[src/rtl/ie_pkg.sv]
// Shared types for the issue-to-execute operand stage.
// Tracker entries, operand-A select encoding, counter width.
package ie_pkg;

  localparam int STALL_CNT_W = 16;
  localparam int RD_MAX_W    = 8;

  typedef enum logic [1:0] {
    A_RS1     = 2'd0,
    A_PC      = 2'd1,
    A_ZERO    = 2'd2,
    A_RS1_ALT = 2'd3
  } a_sel_e;

  typedef struct packed {
    logic                valid;
    logic [RD_MAX_W-1:0] rd;
    logic                we;
    logic                is_load;
  } trk_entry_t;

  // A live producer writing a non-zero register equal to s.
  function automatic logic trk_match(
    input trk_entry_t          e,
    input logic [RD_MAX_W-1:0] s
  );
    return e.valid & e.we &
           (e.rd != '0) & (e.rd == s);
  endfunction

endpackage

[src/rtl/ie_fwd_select.sv]
// Per-source forwarding mux: youngest matching producer wins,
// otherwise register-file data; x0 always reads zero.
module ie_fwd_select
  import ie_pkg::*;
#(
  parameter int XLEN    = 32,
  parameter int REG_AW  = 5,
  parameter int NUM_FWD = 2
) (
  input  logic [REG_AW-1:0]              src_i,
  input  logic [XLEN-1:0]                rf_val_i,
  input  trk_entry_t [NUM_FWD-1:0]       trk_i,
  input  logic [NUM_FWD*XLEN-1:0]        fwd_i,
  output logic [XLEN-1:0]                val_o,
  output logic                           hit0_o
);

  logic [RD_MAX_W-1:0] src_w;
  logic [NUM_FWD-1:0]  unused_ld;

  assign src_w  = RD_MAX_W'(src_i);
  assign hit0_o = trk_match(trk_i[0], src_w);

  // Load flags only matter for hazard detection upstream.
  always_comb begin
    unused_ld = '0;
    for (int k = 0; k < NUM_FWD; k++) begin
      unused_ld[k] = trk_i[k].is_load;
    end
  end

  // Scan oldest to youngest so the youngest match overrides.
  always_comb begin
    val_o = rf_val_i;
    for (int k = NUM_FWD - 1; k >= 0; k--) begin
      if (trk_match(trk_i[k], src_w)) begin
        val_o = fwd_i[k*XLEN +: XLEN];
      end
    end
    if (src_i == '0) begin
      val_o = '0;
    end
  end

endmodule

[src/rtl/ie_operand_fwd.sv]
// Issue-to-execute operand stage: operand muxing, result forwarding,
// in-flight destination tracking and one-bubble load-use stall.
module ie_operand_fwd
  import ie_pkg::*;
#(
  parameter int XLEN    = 32,
  parameter int PC_W    = 11,
  parameter int REG_AW  = 5,
  parameter int NUM_FWD = 2
) (
  input  logic                     clk,
  input  logic                     rst,
  input  logic                     flush,
  input  logic                     id_valid,
  output logic                     id_ready,
  input  logic [REG_AW-1:0]        id_rs1,
  input  logic [REG_AW-1:0]        id_rs2,
  input  logic [XLEN-1:0]          id_rs1_val,
  input  logic [XLEN-1:0]          id_rs2_val,
  input  logic [PC_W-1:0]          id_pc,
  input  logic [XLEN-1:0]          id_imm,
  input  logic [1:0]               id_a_sel,
  input  logic                     id_b_sel,
  input  logic [REG_AW-1:0]        id_rd,
  input  logic                     id_rd_we,
  input  logic                     id_is_load,
  input  logic [NUM_FWD*XLEN-1:0]  fwd_data,
  output logic                     ie_valid,
  output logic [XLEN-1:0]          ie_op_a,
  output logic [XLEN-1:0]          ie_op_b,
  output logic [XLEN-1:0]          ie_rs2_fwd,
  output logic [REG_AW-1:0]        ie_rd,
  output logic                     ie_rd_we,
  output logic                     ie_is_load,
  output logic [STALL_CNT_W-1:0]   stall_cnt
);

  trk_entry_t [NUM_FWD-1:0] trk_q, trk_d;

  logic [XLEN-1:0] rs1_fwd, rs2_fwd;
  logic            rs1_hit0, rs2_hit0;

  a_sel_e a_sel;
  logic   use_rs1, use_pc, use_zero;
  logic   hazard, issue;
  logic   unused_trk_ld;

  logic                   valid_q, valid_d;
  logic [XLEN-1:0]        op_a_q, op_a_d;
  logic [XLEN-1:0]        op_b_q, op_b_d;
  logic [XLEN-1:0]        rs2_q, rs2_d;
  logic [REG_AW-1:0]      rd_q, rd_d;
  logic                   rd_we_q, rd_we_d;
  logic                   ld_q, ld_d;
  logic [STALL_CNT_W-1:0] cnt_q, cnt_d;

  ie_fwd_select #(
    .XLEN    (XLEN),
    .REG_AW  (REG_AW),
    .NUM_FWD (NUM_FWD)
  ) u_fwd_rs1 (
    .src_i    (id_rs1),
    .rf_val_i (id_rs1_val),
    .trk_i    (trk_q),
    .fwd_i    (fwd_data),
    .val_o    (rs1_fwd),
    .hit0_o   (rs1_hit0)
  );

  ie_fwd_select #(
    .XLEN    (XLEN),
    .REG_AW  (REG_AW),
    .NUM_FWD (NUM_FWD)
  ) u_fwd_rs2 (
    .src_i    (id_rs2),
    .rf_val_i (id_rs2_val),
    .trk_i    (trk_q),
    .fwd_i    (fwd_data),
    .val_o    (rs2_fwd),
    .hit0_o   (rs2_hit0)
  );

  assign a_sel    = a_sel_e'(id_a_sel);
  assign use_pc   = (a_sel == A_PC);
  assign use_zero = (a_sel == A_ZERO);
  assign use_rs1  = (a_sel == A_RS1) |
                    (a_sel == A_RS1_ALT);

  // The oldest entry's load flag has nowhere further to go.
  assign unused_trk_ld = trk_q[NUM_FWD-1].is_load;

  // Load data is not ready until one stage past execute.
  assign hazard = id_valid & trk_q[0].is_load &
                  ((rs1_hit0 & use_rs1) | rs2_hit0);

  assign id_ready = ~hazard;
  assign issue    = id_valid & ~hazard & ~flush;

  // Operand A source select.
  always_comb begin
    op_a_d = op_a_q;
    unique case (1'b1)
      use_pc:   op_a_d = XLEN'(id_pc);
      use_zero: op_a_d = '0;
      default:  op_a_d = rs1_fwd;
    endcase
  end

  // Execute register next state; data holds without an issue.
  always_comb begin
    valid_d = issue;
    op_b_d  = op_b_q;
    rs2_d   = rs2_q;
    rd_d    = rd_q;
    rd_we_d = rd_we_q;
    ld_d    = ld_q;
    if (issue) begin
      op_b_d  = id_b_sel ? id_imm : rs2_fwd;
      rs2_d   = rs2_fwd;
      rd_d    = id_rd;
      rd_we_d = id_rd_we;
      ld_d    = id_is_load;
    end
  end

  // Tracker shift: entry 0 mirrors the execute register.
  always_comb begin
    trk_d = '0;
    if (!flush) begin
      if (issue) begin
        trk_d[0].valid   = 1'b1;
        trk_d[0].rd      = RD_MAX_W'(id_rd);
        trk_d[0].we      = id_rd_we;
        trk_d[0].is_load = id_is_load;
      end
      for (int k = 1; k < NUM_FWD; k++) begin
        trk_d[k] = trk_q[k-1];
      end
    end
  end

  // Saturating count of stall cycles not cancelled by flush.
  always_comb begin
    cnt_d = cnt_q;
    if (hazard && !flush && !(&cnt_q)) begin
      cnt_d = cnt_q + 1'b1;
    end
  end

  // Execute register and tracker state.
  always_ff @(posedge clk) begin
    if (rst) begin
      valid_q <= 1'b0;
      op_a_q  <= '0;
      op_b_q  <= '0;
      rs2_q   <= '0;
      rd_q    <= '0;
      rd_we_q <= 1'b0;
      ld_q    <= 1'b0;
      trk_q   <= '0;
    end else begin
      valid_q <= valid_d;
      if (issue) begin
        op_a_q <= op_a_d;
      end
      op_b_q  <= op_b_d;
      rs2_q   <= rs2_d;
      rd_q    <= rd_d;
      rd_we_q <= rd_we_d;
      ld_q    <= ld_d;
      trk_q   <= trk_d;
    end
  end

  // Stall statistics counter.
  always_ff @(posedge clk) begin
    if (rst) begin
      cnt_q <= '0;
    end else begin
      cnt_q <= cnt_d;
    end
  end

  assign ie_valid   = valid_q;
  assign ie_op_a    = op_a_q;
  assign ie_op_b    = op_b_q;
  assign ie_rs2_fwd = rs2_q;
  assign ie_rd      = rd_q;
  assign ie_rd_we   = rd_we_q;
  assign ie_is_load = ld_q;
  assign stall_cnt  = cnt_q;

endmodule

[config.mk]
export PLATFORM = asap7
export DESIGN_NAME = ie_operand_fwd
export DESIGN_NICKNAME = d
export VERILOG_FILES = /design/src/rtl/ie_pkg.sv /design/src/rtl/ie_fwd_select.sv /design/src/rtl/ie_operand_fwd.sv
export SDC_FILE = /design/constraint.sdc
export NUM_CORES = 1
export LEC_CHECK = 0
export ABC_CLOCK_PERIOD_IN_PS = 1170
export BUFFER_PORTS_ARGS = -buffer_cell BUFx3_ASAP7_75t_R
export CAP_MARGIN = 20
export CORE_ASPECT_RATIO = 1.1
export CORE_UTILIZATION = 57
export CORNER = WC
export CTS_BUF_LIST = BUFx16f_ASAP7_75t_R
export DETAILED_ROUTE_END_ITERATION = 12
export GPL_TIMING_DRIVEN = 0
export PLACE_DENSITY_LB_ADDON = 0.3
export SYNTH_ARGS = -nofsm -noshare
export SYNTH_HDL_FRONTEND = slang
export SYNTH_HIERARCHICAL = 1
export SYNTH_MINIMUM_KEEP_SIZE = 0
export SYNTH_SLANG_ARGS = --single-unit
[constraint.sdc]
# times in ps, capacitances in fF
create_clock -name clk -period 1170 [get_ports clk]
set_input_delay 58.5 -clock clk [delete_from_list [all_inputs] [get_ports clk]]
set_output_delay 58.5 -clock clk [all_outputs]
set_load 0.5 [all_outputs]
After elaboration in Yosys (flattened, before gate mapping)
Cells that the tools add are included.
W data, S select, Z words.

storage, ports and cells
  output and inout bits = 121
  flip-flop bits (word level) = 141
  word-level logic and storage cells = 63
  input port bits = 195

cells by class
  bitwise logic cells = 18
  add/subtract/negate cells = 1
  equality and inequality tests = 7
  reductions and logical operators = 12
  mux-type cells = 9

operators by type and width
  operator                 number
  $mux W32                 7
  $pmux W32 S2             1
  $eq A8 B5 Y1             4
  $add A16 B1 Y16 const B  1
  $reduce_and A16 Y1       1
  $reduce_bool A8 Y1       2
  $and A1 B1 Y1            13
  $mux W11                 1
  $logic_not A5 Y1         2
  $eq A2 B2 Y1 const B     2
  $not A1 Y1               3
  $reduce_or A3 Y1         1
  $eq A2 B1 Y1 const B     1
  $logic_and A1 B1 Y1      2
  $logic_not A1 Y1         2
  $logic_not A2 Y1         1
  $or A1 B1 Y1             2
  $reduce_or A2 Y1         1

Logic depth before layout (Yosys ltp)
Gate-level depths: netlist of run 1.

  depth in word-level cells = 11
  mapped depth = 12
  mapped depth without buffers = 11

Cells and area by module
The synthesis of run 1 kept the hierarchy.

by module, submodules not included
  module                      seq. area each (um^2)  times used  area each (um^2)  cells an instance
  ie_operand_fwd              39.658                 1           81.211            625
  ie_fwd_select at u_fwd_rs1  0.000                  1           22.672            221
  ie_fwd_select at u_fwd_rs2  0.000                  1           17.044            171

Least setup slack after synthesis of run 1
No wires, ideal clock.

  kind = register -> register
  start point = reg trk_q[3] (netlist name)
  end point = reg op_a_q[0], in the netlist ie_op_a[0]
  data arrival time = 594.7 ps
  data required time = 1140.6 ps
  path buffers = 3
  library setup time = 29.4 ps
  path slack = 545.9 ps
  clock period less this slack = 624.1 ps
  cell stages (with the launch flop) = 13
  cells stage by stage = DFFHQNx1 -> INVx1 -> XOR2x2 -> OR5x1 -> OR4x2 -> INVx3 -> BUFx6f -> AOI21x1 -> OAI21x1 -> OA21x2 -> BUFx2 -> BUFx2 -> AO22x1

on the way
  word-level cells in the longest chain between the ends = 9
  elaborated cells between the ends (all ways) = 15
  those cells by class = eq/ne (2); mux (3); bitwise (9); reduce/logical (1)

RTL lines
  element                      line                   text
  start, declared              ie_operand_fwd.sv:38   trk_entry_t [NUM_FWD-1:0] trk_q, trk_d;
  start signal, assigned       ie_operand_fwd.sv:171  trk_q <= trk_d;
  $reduce_bool A8 Y1           ie_pkg.sv:28           (e.rd != '0) & (e.rd == s);
  $and A1 B1 Y1                ie_pkg.sv:27           return e.valid & e.we &
  $and A1 B1 Y1 *              ie_pkg.sv:28
  net rs1_hit0                 ie_operand_fwd.sv:41   logic rs1_hit0, rs2_hit0;
  $and A1 B1 Y1                ie_operand_fwd.sv:94   ((rs1_hit0 & use_rs1) | rs2_hit0);
  $or A1 B1 Y1                 ie_operand_fwd.sv:94
  $and A1 B1 Y1                ie_operand_fwd.sv:93   assign hazard = id_valid & trk_q[0].is_load &
  $not A1 Y1                   ie_operand_fwd.sv:97   assign issue = id_valid & ~hazard & ~flush;
  $and A1 B1 Y1 (2 in series)  ie_operand_fwd.sv:97
  end signal, assigned         ie_operand_fwd.sv:164  op_a_q <= op_a_d;
  end, declared                ie_operand_fwd.sv:49   logic [XLEN-1:0] op_a_q, op_a_d;

The timed path passes the listed nets; every way through them passes the cells marked *.
A chain may end at the register's enable or synchronous reset.

Final worst setup path of run 1
  start point = reg trk_q[3] (netlist name)
  end point = reg op_b_q[29], in the netlist ie_op_b[29]

on the way
  word-level cells in the longest chain between the ends = 9
  elaborated cells between the ends (all ways) = 15
  those cells by class = eq/ne (2); mux (3); bitwise (9); reduce/logical (1)

RTL lines
  element                        line                   text
  $reduce_bool A8 Y1             ie_pkg.sv:28
  $and A1 B1 Y1                  ie_pkg.sv:27
  $and A1 B1 Y1 *                ie_pkg.sv:28
  net rs1_hit0                   ie_operand_fwd.sv:41
  $and A1 B1 Y1 *                ie_operand_fwd.sv:94
  $or A1 B1 Y1 *                 ie_operand_fwd.sv:94
  $and A1 B1 Y1 *                ie_operand_fwd.sv:93
  $not A1 Y1 *                   ie_operand_fwd.sv:97
  $and A1 B1 Y1 * (2 in series)  ie_operand_fwd.sv:97
  end signal, assigned           ie_operand_fwd.sv:166  op_b_q <= op_b_d;
  end, declared                  ie_operand_fwd.sv:50   logic [XLEN-1:0] op_b_q, op_b_d;

Marks and branches as above.

==> tab_implementation.tex, run 1 <==
\begin{tabular}{lr}
\hline
Metric & Value \\
\hline
\multicolumn{2}{l}{\textbf{Run status}} \\
Status & finished, final reports clean \\
\multicolumn{2}{l}{\textbf{Run}} \\
Number of max-cap violations & 0 \\
\multicolumn{2}{l}{\textbf{Timing}} \\
Final Hold Fails & 0 \\
Post-Route Setup TNS & 0 ps \\
Setup slack after layout & about 450 ps \\
Clock period minus final worst setup slack & about 720 ps \\
Period Utilization, post-route & slightly above 60\% \\
Setup repair after global routing missed its margin & false \\
Worst-margin pin slew & around 180 ps \\
Worst slew margin relative to its limit & 45.1\% \\
Final worst clock skew & 6.53 ps \\
Maximum clock frequency & $\sim$1.4 GHz \\
Smallest hold slack & approximately 8.8 ps \\
Number of failing setup endpoints in the final timing report & 0 \\
Final Max Tran Viols & 0 \\
\multicolumn{2}{l}{\textbf{Worst setup path}} \\
Start point of the critical path & trk\_q[3]\$\_SDFF\_PP0\_ \\
Critical path startpoint category & flip-flop \\
Worst setup path category & reg -> reg \\
Count of cells along the worst register-to-register path & 12 \\
Crit. End Element & flip-flop \\
Crit path arrival time & 776 ps \\
Largest fanout of any net on the critical path & 10 \\
R2r startpoint & trk\_q[3]\$\_SDFF\_PP0\_ \\
Req. time, crit path & $\sim$1200 ps \\
\multicolumn{2}{l}{\textbf{Route}} \\
Count of nets left with antenna violations after detail routing & 0 \\
Vias & 10700 \\
Routed length on M3 & around 1.6 mm \\
Number of vias per cell after detailed routing & just over 7 \\
M2 routed wirelength after detailed routing & 1.03 mm \\
Remaining DRCs & 0 \\
Detailed-route wire length per cell & about 2.3 µm \\
Detailed-route wire length & about 3.3 mm \\
Drt initial violations & between 200 and 250 \\
M4 wire length & roughly 470 µm \\
Drt pass-1 iters & 4 \\
\multicolumn{2}{l}{\textbf{Layout}} \\
Footprint of the multi-input gates & 66.1 µm² \\
Layout net count & about 1600 \\
Area taken by flip-flops and latches & about 39 µm² \\
Total of fill cells in the finished design & about 1100 \\
Layout cell share with drive strength beyond 1 & 55.9\% \\
Cell Count, Final, Fillers Out & 1483 \\
Number of antenna diodes & 0 \\
Layout Area Growth over Synthesis & 32.1\% \\
\multicolumn{2}{l}{\textbf{Clocking}} \\
Total clock sinks & 135 \\
Clock latency of the later-clocked register in the worst-skew pair & between 80 and 90 ps \\
Number of buffers created by CTS & 17 \\
Maximum level of the CTS H-tree & 4 \\
CTS Buffer Depth & 2 \\
Clock transition at the registers of the reported paths & 17 ps \\
Clock tree from TritonCTS & built \\
Root Driver & BUFx16f \\
\multicolumn{2}{l}{\textbf{Synth}} \\
Post-synthesis instance area & 120 µm² \\
Count of warnings emitted by yosys & 34 \\
Count of mapped cells out of synthesis & between 1000 and 1500 \\
Average size of a mapped cell & about 0.12 µm² \\
\multicolumn{2}{l}{\textbf{GRT}} \\
All-layer global routing usage & $\sim$15\% \\
Global-route wire length before repair & 5.09 mm \\
Largest net degree at the start of global routing & 17 \\
Vias in the first global route & 10300 \\
Grt total ovfl & 0 \\
\multicolumn{2}{l}{\textbf{Place}} \\
Placer congestion estimate & 0.601 \\
Worst setup slack before clock tree synthesis & 463 ps \\
Sum of net half-perimeters after detailed placement & around 2.7 mm \\
I/O Buffers & around 320 \\
Count of placed standard cells including taps & about 1500 \\
\multicolumn{2}{l}{\textbf{Power and ir drop}} \\
Largest voltage drop on the vdd net & 1.11 mV \\
Leakage power & approximately 2400 nW \\
Total power divided by cell area & roughly 2000 nW/µm² \\
\multicolumn{2}{l}{\textbf{Floorplan}} \\
Std-Cell Core Area & approximately 210 µm² \\
Cell Rows & 56 \\
Initial cell density of the core & 57.6\% \\
Vertical die dimension & $\sim$17 µm \\
Die W & 15.9 µm \\
Ports placed on the boundary & approximately 320 \\
Die Area & between 200 and 300 µm² \\
\multicolumn{2}{l}{\textbf{Worst hold path}} \\
Hold crit path type & in -> reg \\
Launch instance of the worst min-delay path & id\_rd[1] \\
Worst hold stages & 2 \\
\hline
\end{tabular}
[report_power, final]
| part | internal [mW] | switching (mW) | leakage, nW |
|---|---|---|---|
| Combinational | 0.0321 | 0.0196 | 1870 |
| Sequential | 0.114 | 0.00125 | 353 |
| Clock | 0.0939 | 0.0516 | 153 |
[path summary, 6_finish.rpt]
path	endpoint	slack [ps]
worst min register to register	trk_q[17]$_SDFF_PP0_	75
worst min-delay path	trk_q[3]$_SDFF_PP0_	9
worst max register to register	ie_op_b[29]$_SDFFE_PP0P_	450
worst max-delay path	ie_op_b[29]$_SDFFE_PP0P_	450
[worst max-delay path, stage by stage (launching register included)]
cell and delay (ps):
DFFHQNx1 83, INVx1 40, XOR2x2 48, OR5x1 74, OR4x2 91, INVx3 34, BUFx6f 38, AOI21x1 40
OAI21x1 26, OA21x2 44, BUFx2 57, BUFx2 65, AO22x1 50
[layout make-up]
cell class | instances | area share (%)
Inverter | 155 | 4.31
Buffer | 102 | 5.10
Tie cell | 13 | 0.357
Tap cell | 112 | 2.05
Clock inverter | 10 | 0.495
Multi-Input combinational cell | 620 | 41.5
Timing Repair Buffer | 316 | 17.4
Sequential cell | 135 | 24.7
Clock buffer | 20 | 4.03
[metrics by stage]
step | area [µm²] | util [%] | total power [mW]
6_report | 159 | 76.1 | 0.315
5_1_grt | 159 | 76.1 | 0.322
4_1_cts | 159 | 76.1 | 0.315
3_5_place_dp | 152 | 72.6 | 0.172
3_3_place_gp | 152 | 72.6 | 0.171
2_1_floorplan | 121 | - | 0.148
[layer usage]
| layer | global-route usage [%] | share of wire, % |
|---|---|---|
| M7 | 0 | 0 |
| M6 | 0 | 0 |
| M5 | 7.98 | 8.6 |
| M4 | 6.37 | 14 |
| M3 | 29.3 | 46 |
| M2 | 28.7 | 31 |
[state kept, by name, summed over array words and instances (netlist names), 5 cells and up]
name,flops
trk_q,15
stall_cnt,16
ie_op_a,32
ie_rs2_fwd,32
ie_op_b,32
ie_rd,5
[layout by cell type (no fill, tap or decap), types with 14 or more instances in the layout]
cell	count
XNOR2x2	14
AO21x1	88
BUFx2	88
AND2x2	149
OA21x2	132
BUFx16f	20
INVx1	153
BUFx3	323
AO22x1	87
DFFHQNx1	135
AO32x1	22
AO221x1	33
[what timing repair did]
item,in CTS,in global routing
hold endpoints to repair,3,0
hold buffers,1,0
resized for setup,0,0
setup buffers,0,0
Power figures use the tool's default switching activity.
==> run 2, diff against run 1 <==
--- a/config.mk
+++ b/config.mk
@@ -5,11 +5,11 @@
 export SDC_FILE = /design/constraint.sdc
 export NUM_CORES = 1
 export LEC_CHECK = 0
-export ABC_CLOCK_PERIOD_IN_PS = 1170
+export ABC_CLOCK_PERIOD_IN_PS = 600
 export BUFFER_PORTS_ARGS = -buffer_cell BUFx3_ASAP7_75t_R
 export CAP_MARGIN = 20
 export CORE_ASPECT_RATIO = 1.1
-export CORE_UTILIZATION = 57
+export CORE_UTILIZATION = 48
 export CORNER = WC
 export CTS_BUF_LIST = BUFx16f_ASAP7_75t_R
 export DETAILED_ROUTE_END_ITERATION = 12
==> constraint.sdc (replaced) <==
# times in ps, capacitances in fF
create_clock -name clk -period 600 [get_ports clk]
set_input_delay 30 -clock clk [delete_from_list [all_inputs] [get_ports clk]]
set_output_delay 30 -clock clk [all_outputs]
set_load 0.5 [all_outputs]
==> run 2 against run 1 <==
  * The run now ends with setup timing unresolved
  * Clock power is 95% higher
  * Largest power group unchanged
  * Critical path depth is 1 lower
  * Largest cell class unchanged
  * Sequential share of layout area is 1.2 points lower
  * Clock-buffer cell count is 1 lower
  * Fmax is 17% higher
  * Design area is 5.2% higher
  * Non-clock buffer count is 33 higher
  * Utilization is 8.6 points lower
  * Sequential power is 95% higher
==> tab_implementation.tex, run 2 (synthesis gave the netlist of run 1 again) <==
\begin{tabular}{lr}
\hline
Metric & Value \\
\hline
\multicolumn{2}{l}{\textbf{Run status}} \\
Status & complete, but fails checks \\
Violated checks & setup timing \\
\multicolumn{2}{l}{\textbf{Clocking}} \\
Clock transition at the registers of the reported paths & 18 ps (about the same) \\
CTS Buffer Depth & 2 (unchanged) \\
Total clock sinks & 135 (unchanged) \\
Clock latency of the later-clocked register in the worst-skew pair & 84 ps (+2 ps) \\
Maximum level of the CTS H-tree & 4 (unchanged) \\
Clock tree from TritonCTS & built \\
Root Driver & BUFx16f \\
Number of buffers created by CTS & 17 (unchanged) \\
\multicolumn{2}{l}{\textbf{Floorplan}} \\
Vertical die dimension & 18.6 µm (+7.9\%) \\
Ports placed on the boundary & 316 (unchanged) \\
Cell Rows & 61 (+8.9\%) \\
Die Area & 318 µm² (+16\%) \\
Std-Cell Core Area & 248 µm² (+19\%) \\
Die W & 17.1 µm (+7.8\%) \\
Initial cell density of the core & 48.5\% (-9.1 points) \\
\multicolumn{2}{l}{\textbf{Power and ir drop}} \\
Total power after layout & 626 µW (+98\%) \\
Leakage power & 2640 nW (+11\%) \\
Total power divided by cell area & 3740 nW/µm² (+89\%) \\
Largest voltage drop on the vdd net & 2.67 mV (+140\%) \\
\multicolumn{2}{l}{\textbf{Worst setup path}} \\
Crit path arrival time & 672 ps (-104 ps) \\
Req. time, crit path & 655 ps (-571 ps) \\
Critical path startpoint category & flip-flop \\
Cells along the critical path & INVx2 > XOR2x2 > OR5x1 > OR4x2 > INVx3 > BUFx6f > AOI21x1 > BUFx3 > OR4x1 > OR3x1 > AOI221x1 \\
Start point of the critical path & trk\_q[3]\$\_SDFF\_PP0\_ \\
Family with the most delay on the worst path & simple AND/OR/NAND/NOR gates \\
Crit. End Element & flip-flop \\
Worst setup path category & reg -> reg \\
Critical path's largest stage delay & 84 ps (-7 ps) \\
R2r startpoint & trk\_q[3]\$\_SDFF\_PP0\_ \\
Crit-path slowest cell & OR4x1 \\
CP Buf/Inv Count & 4 (-1) \\
Largest fanout of any net on the critical path & 6 (-4) \\
\multicolumn{2}{l}{\textbf{Timing}} \\
Final Max Tran Viols & 0 (unchanged) \\
Period Utilization, post-route & 103\% (+41 points) \\
Worst slew margin relative to its limit & 66.6\% (+21 points) \\
Final Hold Fails & 0 (unchanged) \\
Maximum clock frequency & 1.62 GHz (+17\%) \\
Setup slack after layout & -16.7 ps (-467 ps) \\
Final worst clock skew & 8.78 ps (+2.25 ps) \\
Number of failing setup endpoints in the final timing report & 92 (+92) \\
Clock period minus final worst setup slack & 617 ps (-103 ps) \\
Worst-margin pin slew & 107 ps (-68.6 ps) \\
Setup repair after global routing missed its margin & true \\
\multicolumn{2}{l}{\textbf{Layout}} \\
Number of antenna diodes & 0 (unchanged) \\
Area taken by flip-flops and latches & 39.4 µm² (unchanged) \\
Layout net count & 1589 (+2.2\%) \\
Footprint of the multi-input gates & 67.3 µm² (+1.8\%) \\
Total of fill cells in the finished design & 1335 (+18\%) \\
Layout Area Growth over Synthesis & 39.0\% \\
Utilization after layout & 67.5\% (-8.6 points) \\
Commonest non-fill, non-tap cells in the layout & BUFx3, INVx1, AND2x2 \\
Layout cell share with drive strength beyond 1 & 61.3\% (+5.4 points) \\
Most common cell after layout, fill and taps aside & BUFx3 \\
\multicolumn{2}{l}{\textbf{Route}} \\
Number of vias per cell after detailed routing & 7.05 (-1.8\%) \\
Remaining DRCs & 0 (unchanged) \\
Routed length on M3 & 1.63 mm (+4.9\%) \\
M2 routed wirelength after detailed routing & 1.25 mm (+21\%) \\
Vias & 10800 (+1.2\%) \\
Drt pass-1 iters & 4 (unchanged) \\
Detailed-route wire length & 3.57 mm (+6.9\%) \\
Detailed-route wire length per cell & 2.34 µm (+3.7\%) \\
Count of nets left with antenna violations after detail routing & 0 (unchanged) \\
M4 wire length & 403 µm (-15\%) \\
Drt initial violations & 169 (-30\%) \\
\multicolumn{2}{l}{\textbf{GRT}} \\
Vias in the first global route & 10200 (-1.3\%) \\
Largest net degree at the start of global routing & 17 (unchanged) \\
Grt total ovfl & 0 (unchanged) \\
All-layer global routing usage & 12.8\% (-1.9 points) \\
Global-route wire length before repair & 5.18 mm (+1.8\%) \\
\multicolumn{2}{l}{\textbf{Worst hold path}} \\
Launch instance of the worst min-delay path & id\_rd[0] \\
Hold crit path type & in -> reg \\
\multicolumn{2}{l}{\textbf{Place}} \\
Placer congestion estimate & 0.584 (-2.8\%) \\
Worst setup slack before clock tree synthesis & -74.4 ps (-538 ps) \\
I/O Buffers & 315 (unchanged) \\
Sum of net half-perimeters after detailed placement & 2.80 mm (+2.9\%) \\
\multicolumn{2}{l}{\textbf{Run}} \\
Number of max-cap violations & 0 (unchanged) \\
\hline
\end{tabular}
==> run 2: cell type report <==
type / instances / share of cell area (%)
Clock inverter: 13 / 0.792
Multi-Input combinational cell: 621 / 40.2
Tie cell: 13 / 0.340
Buffer: 85 / 5.75
Tap cell: 122 / 2.12
Clock buffer: 19 / 3.64
Timing Repair Buffer: 366 / 19.5
Sequential cell: 135 / 23.5
Inverter: 155 / 4.13
==> run 2: through the flow <==
step                      setup TNS (ps)  hold WS, ps  instances  cell area [µm²]
after floorplan                    -16.3         21.3       1025              121
after global placement             -6828         54.6       1462              152
after detailed placement           -7183         55.3       1462              152
after CTS                           -203        0.289       1522              164
after global routing               -1650         2.13       1529              167
final                               -559         3.10       1529              167
==> run 2: timing repair <==
action                                 4_1_cts  5_1_grt
pin swaps                                   10       48
gates cloned                                 4        7
setup buffers                               15       15
endpoints found under the hold margin       11        0
setup endpoints to repair                  128      116
hold buffers                                11        0
resized for setup                           56      100
==> run 2: final timing paths <==
kind / cells past startpoint / slack, ps / endpoint
setup / recovery: 11 / -17 / stall_cnt[10]$_SDFFE_PP0P_
hold / removal: 3 / 3 / trk_q[2]$_SDFF_PP0_
setup reg to reg: 11 / -17 / stall_cnt[10]$_SDFFE_PP0P_
hold reg to reg: 1 / 73 / trk_q[12]$_SDFF_PP0_
==> run 2: metal layers <==
layer | vias to the layer above | GRT usage [%] | part of all wire [%]
M7 | - | 0 | 0
M6 | 0 | 0 | 0
M5 | 0 | 6.70 | 8.1
M4 | 225 | 4.96 | 11
M3 | 788 | 24.8 | 46
M2 | 5555 | 26.8 | 35
M1 | 4217 | - | -
==> run 2: report_power, final <==
group	total, mW	switching (mW)	leakage, nW	internal, mW
combinational	0.115	0.0416	2130	0.0716
sequential	0.226	0.00241	353	0.223
clock	0.285	0.107	152	0.177
total	0.626	0.151	2640	0.472
==> run 2: worst min-delay path, delay by kind of cell <==
family        cells  cell delay [ps]
simple gates      1               28
buf+inv           2               48
==> run 3, diff against run 2 <==
--- a/config.mk
+++ b/config.mk
@@ -6,14 +6,13 @@
 export NUM_CORES = 1
 export LEC_CHECK = 0
 export ABC_CLOCK_PERIOD_IN_PS = 600
-export BUFFER_PORTS_ARGS = -buffer_cell BUFx3_ASAP7_75t_R
+export BUFFER_PORTS_ARGS = -buffer_cell BUFx4_ASAP7_75t_R
 export CAP_MARGIN = 20
 export CORE_ASPECT_RATIO = 1.1
 export CORE_UTILIZATION = 48
 export CORNER = WC
 export CTS_BUF_LIST = BUFx16f_ASAP7_75t_R
 export DETAILED_ROUTE_END_ITERATION = 12
-export GPL_TIMING_DRIVEN = 0
 export PLACE_DENSITY_LB_ADDON = 0.3
 export SYNTH_ARGS = -nofsm -noshare
 export SYNTH_HDL_FRONTEND = slang
==> run 3 against run 2 <==
  * The flow now finishes without violations
  * Sequential power barely moved
  * Total power down 3.0%
  * Sequential share of layout area grew 1.3 points
  * Register-to-register slack better by 24 ps
  * Hold slack improved by 11 ps
  * Clock-buffer cell count fell by 1
  * Largest power group unchanged
  * Global-route usage about the same
  * Via count decreased by 4.3%
  * Critical endpoint is now ie_op_b[28]$_SDFFE_PP0P_
==> tab_implementation.tex, run 3 (synthesis gave the netlist of run 1 again) <==
\begin{tabular}{lr}
\hline
Metric & Value \\
\hline
\multicolumn{2}{l}{\textbf{Run status}} \\
Status & finished, final reports clean \\
\multicolumn{2}{l}{\textbf{Power and ir drop}} \\
Switching component of the power & 146 µW (-3.7\%) \\
Sequential power share & 37.2\% (+1.1 points) \\
Combinational share of power & 17.4\% (-1.0 points) \\
Leakage power & 2370 nW (-10\%) \\
Fraction of power spent switching nets & 24.0\% (-0.16 points) \\
Total power divided by cell area & 3820 nW/µm² (+2.3\%) \\
Clock group share of total power & 45.4\% (about the same) \\
P\_int & 459 µW (-2.8\%) \\
Largest voltage drop on the vdd net & 2.30 mV (-14\%) \\
\multicolumn{2}{l}{\textbf{Timing}} \\
Setup slack after layout & 7.22 ps (+23.9 ps) \\
Smallest hold slack & 13.9 ps (+10.8 ps) \\
Worst slew margin relative to its limit & 39.9\% (-27 points) \\
Final worst clock skew & 12.0 ps (+3.18 ps) \\
Clock period minus final worst setup slack & 593 ps (-23.9 ps) \\
Final Max Tran Viols & 0 (unchanged) \\
Final Hold Fails & 0 (unchanged) \\
Worst-margin pin slew & 192 ps (+85.3 ps) \\
Post-Route Setup TNS & 0 ps (+559 ps) \\
Setup repair after global routing missed its margin & true \\
Maximum clock frequency & 1.69 GHz (+4.0\%) \\
Period Utilization, post-route & 98.8\% (-4.0 points) \\
Number of failing setup endpoints in the final timing report & 0 (-100\%) \\
\multicolumn{2}{l}{\textbf{Route}} \\
Routed length on M3 & 1.53 mm (-6.0\%) \\
Drt pass-1 iters & 4 (unchanged) \\
Count of nets left with antenna violations after detail routing & 0 (unchanged) \\
Detailed-route wire length & 3.46 mm (-3.1\%) \\
Vias & 10300 (-4.3\%) \\
Drt initial violations & 191 (+13\%) \\
Max layer used & M6 \\
M2 routed wirelength after detailed routing & 1.21 mm (-3.4\%) \\
Remaining DRCs & 0 (unchanged) \\
M4 wire length & 434 µm (+7.7\%) \\
Number of vias per cell after detailed routing & 7.25 (+2.8\%) \\
Detailed-route wire length per cell & 2.43 µm (+4.1\%) \\
\multicolumn{2}{l}{\textbf{Place}} \\
I/O Buffers & 315 (unchanged) \\
Sum of net half-perimeters after detailed placement & 2.62 mm (-6.5\%) \\
Placer congestion estimate & 0.582 (-0.26\%) \\
Total cell area at the placement stage & 151 µm² (-1.1\%) \\
Worst setup slack before clock tree synthesis & 11.0 ps (+85.4 ps) \\
\multicolumn{2}{l}{\textbf{Floorplan}} \\
Std-Cell Core Area & 248 µm² (unchanged) \\
Vertical die dimension & 18.6 µm (unchanged) \\
Die W & 17.1 µm (unchanged) \\
Initial cell density of the core & 48.5\% (unchanged) \\
Ports placed on the boundary & 316 (unchanged) \\
Die Area & 318 µm² (unchanged) \\
Cell Rows & 61 (unchanged) \\
\multicolumn{2}{l}{\textbf{Layout}} \\
Number of antenna diodes & 0 (unchanged) \\
Layout cell share with drive strength beyond 1 & 54.0\% (-7.3 points) \\
Most common cell after layout, fill and taps aside & BUFx4 \\
Commonest non-fill, non-tap cells in the layout & BUFx4, INVx1, AND2x2 \\
Final std cell area, no fill & 159 µm² (-5.2\%) \\
Utilization after layout & 63.9\% (-3.5 points) \\
Layout net count & 1484 (-6.6\%) \\
Layout Area Growth over Synthesis & 31.7\% \\
\multicolumn{2}{l}{\textbf{Clocking}} \\
Clock tree from TritonCTS & built \\
CTS Buffer Depth & 2 (unchanged) \\
Number of buffers created by CTS & 17 (unchanged) \\
Clock latency of the later-clocked register in the worst-skew pair & 86 ps (+2 ps) \\
Total clock sinks & 135 (unchanged) \\
Clock transition at the registers of the reported paths & 19 ps (about the same) \\
Maximum level of the CTS H-tree & 4 (unchanged) \\
Root Driver & BUFx16f \\
\multicolumn{2}{l}{\textbf{Worst setup path}} \\
Crit. End Element & flip-flop \\
Critical path startpoint category & flip-flop \\
Crit path arrival time & 649 ps (-23 ps) \\
Largest fanout of any net on the critical path & 63 (+57) \\
Req. time, crit path & 656 ps (about the same) \\
Worst setup path category & reg -> reg \\
\multicolumn{2}{l}{\textbf{Worst hold path}} \\
Hold crit path type & in -> reg \\
\multicolumn{2}{l}{\textbf{GRT}} \\
All-layer global routing usage & 12.8\% (-0.043 points) \\
Grt total ovfl & 0 (unchanged) \\
Global-route wire length before repair & 5.14 mm (-0.77\%) \\
Largest net degree at the start of global routing & 64 (+47) \\
Vias in the first global route & 9582 (-5.8\%) \\
\multicolumn{2}{l}{\textbf{Run}} \\
Number of max-cap violations & 0 (unchanged) \\
\hline
\end{tabular}
run 3: changes by cell type in the layout (fill, tap and decap cells not counted), moves of 23 or more:
cell    before  now
BUFx4        0  315
BUFx3      334    5
BUFx6f      25    2
AO22x1      28   84
AO22x2      59    3
BUFx2       76   22
run 3: layout make-up:
class	count	area, µm²
Fill cell	1323	89.5
Tap cell	122	3.56
Clock inverter	13	1.39
Clock buffer	18	5.77
Sequential cell	135	39.4
Multi-Input combinational cell	620	66.1
Timing Repair Buffer	347	35.0
Inverter	155	6.90
Tie cell	13	0.569
run 3: repair_timing:
action,CTS,global route
gates resized for setup,0,7
hold endpoints to repair,10,0
setup buffers,0,1
hold buffers,9,0
setup endpoints to repair,0,82
run 3: final timing paths:
kind	depth (start not counted)	slack, ps	from	end
min reg2reg	1	73	trk_q[5]$_SDFF_PP0_	trk_q[16]$_SDFF_PP0_
max	10	7	trk_q[3]$_SDFF_PP0_	ie_op_b[28]$_SDFFE_PP0P_
min	2	14	id_valid	ie_valid$_SDFF_PP0_
max reg2reg	10	7	trk_q[3]$_SDFF_PP0_	ie_op_b[28]$_SDFFE_PP0P_
run 3: stage by stage:
step	std cells	total power, mW
2_1_floorplan	1025	0.288
3_3_place_gp	1382	0.334
3_5_place_dp	1382	0.335
4_1_cts	1422	0.608
5_1_grt	1423	0.619
6_report	1423	0.607
run 3: power by group through the flow:
stage	Clock, mW	Sequential (mW)	Combinational [mW]
6_report	0.276	0.226	0.105
5_1_grt	0.284	0.226	0.110
4_1_cts	0.277	0.226	0.105
3_5_place_dp	0	0.231	0.104
3_3_place_gp	0	0.231	0.103
2_1_floorplan	0	0.231	0.0566
run 3: routing by layer:
layer  vias up  track usage, %
M3         803            23.6
M4         224            4.92
M2        5290            27.8
M7           -               0
M1        4003               -
M5           2            6.82
M6           0               0
run 3: critical path, cell delays in order (launching register included):
cell and delay (ps):
DFFHQNx1 90, INVx2 22, XOR2x2 42, OR5x1 71, OR4x2 78, INVx3 19
AOI21x1 36, OAI21x1 27, OA21x2 42, BUFx10 46, AO22x1 58
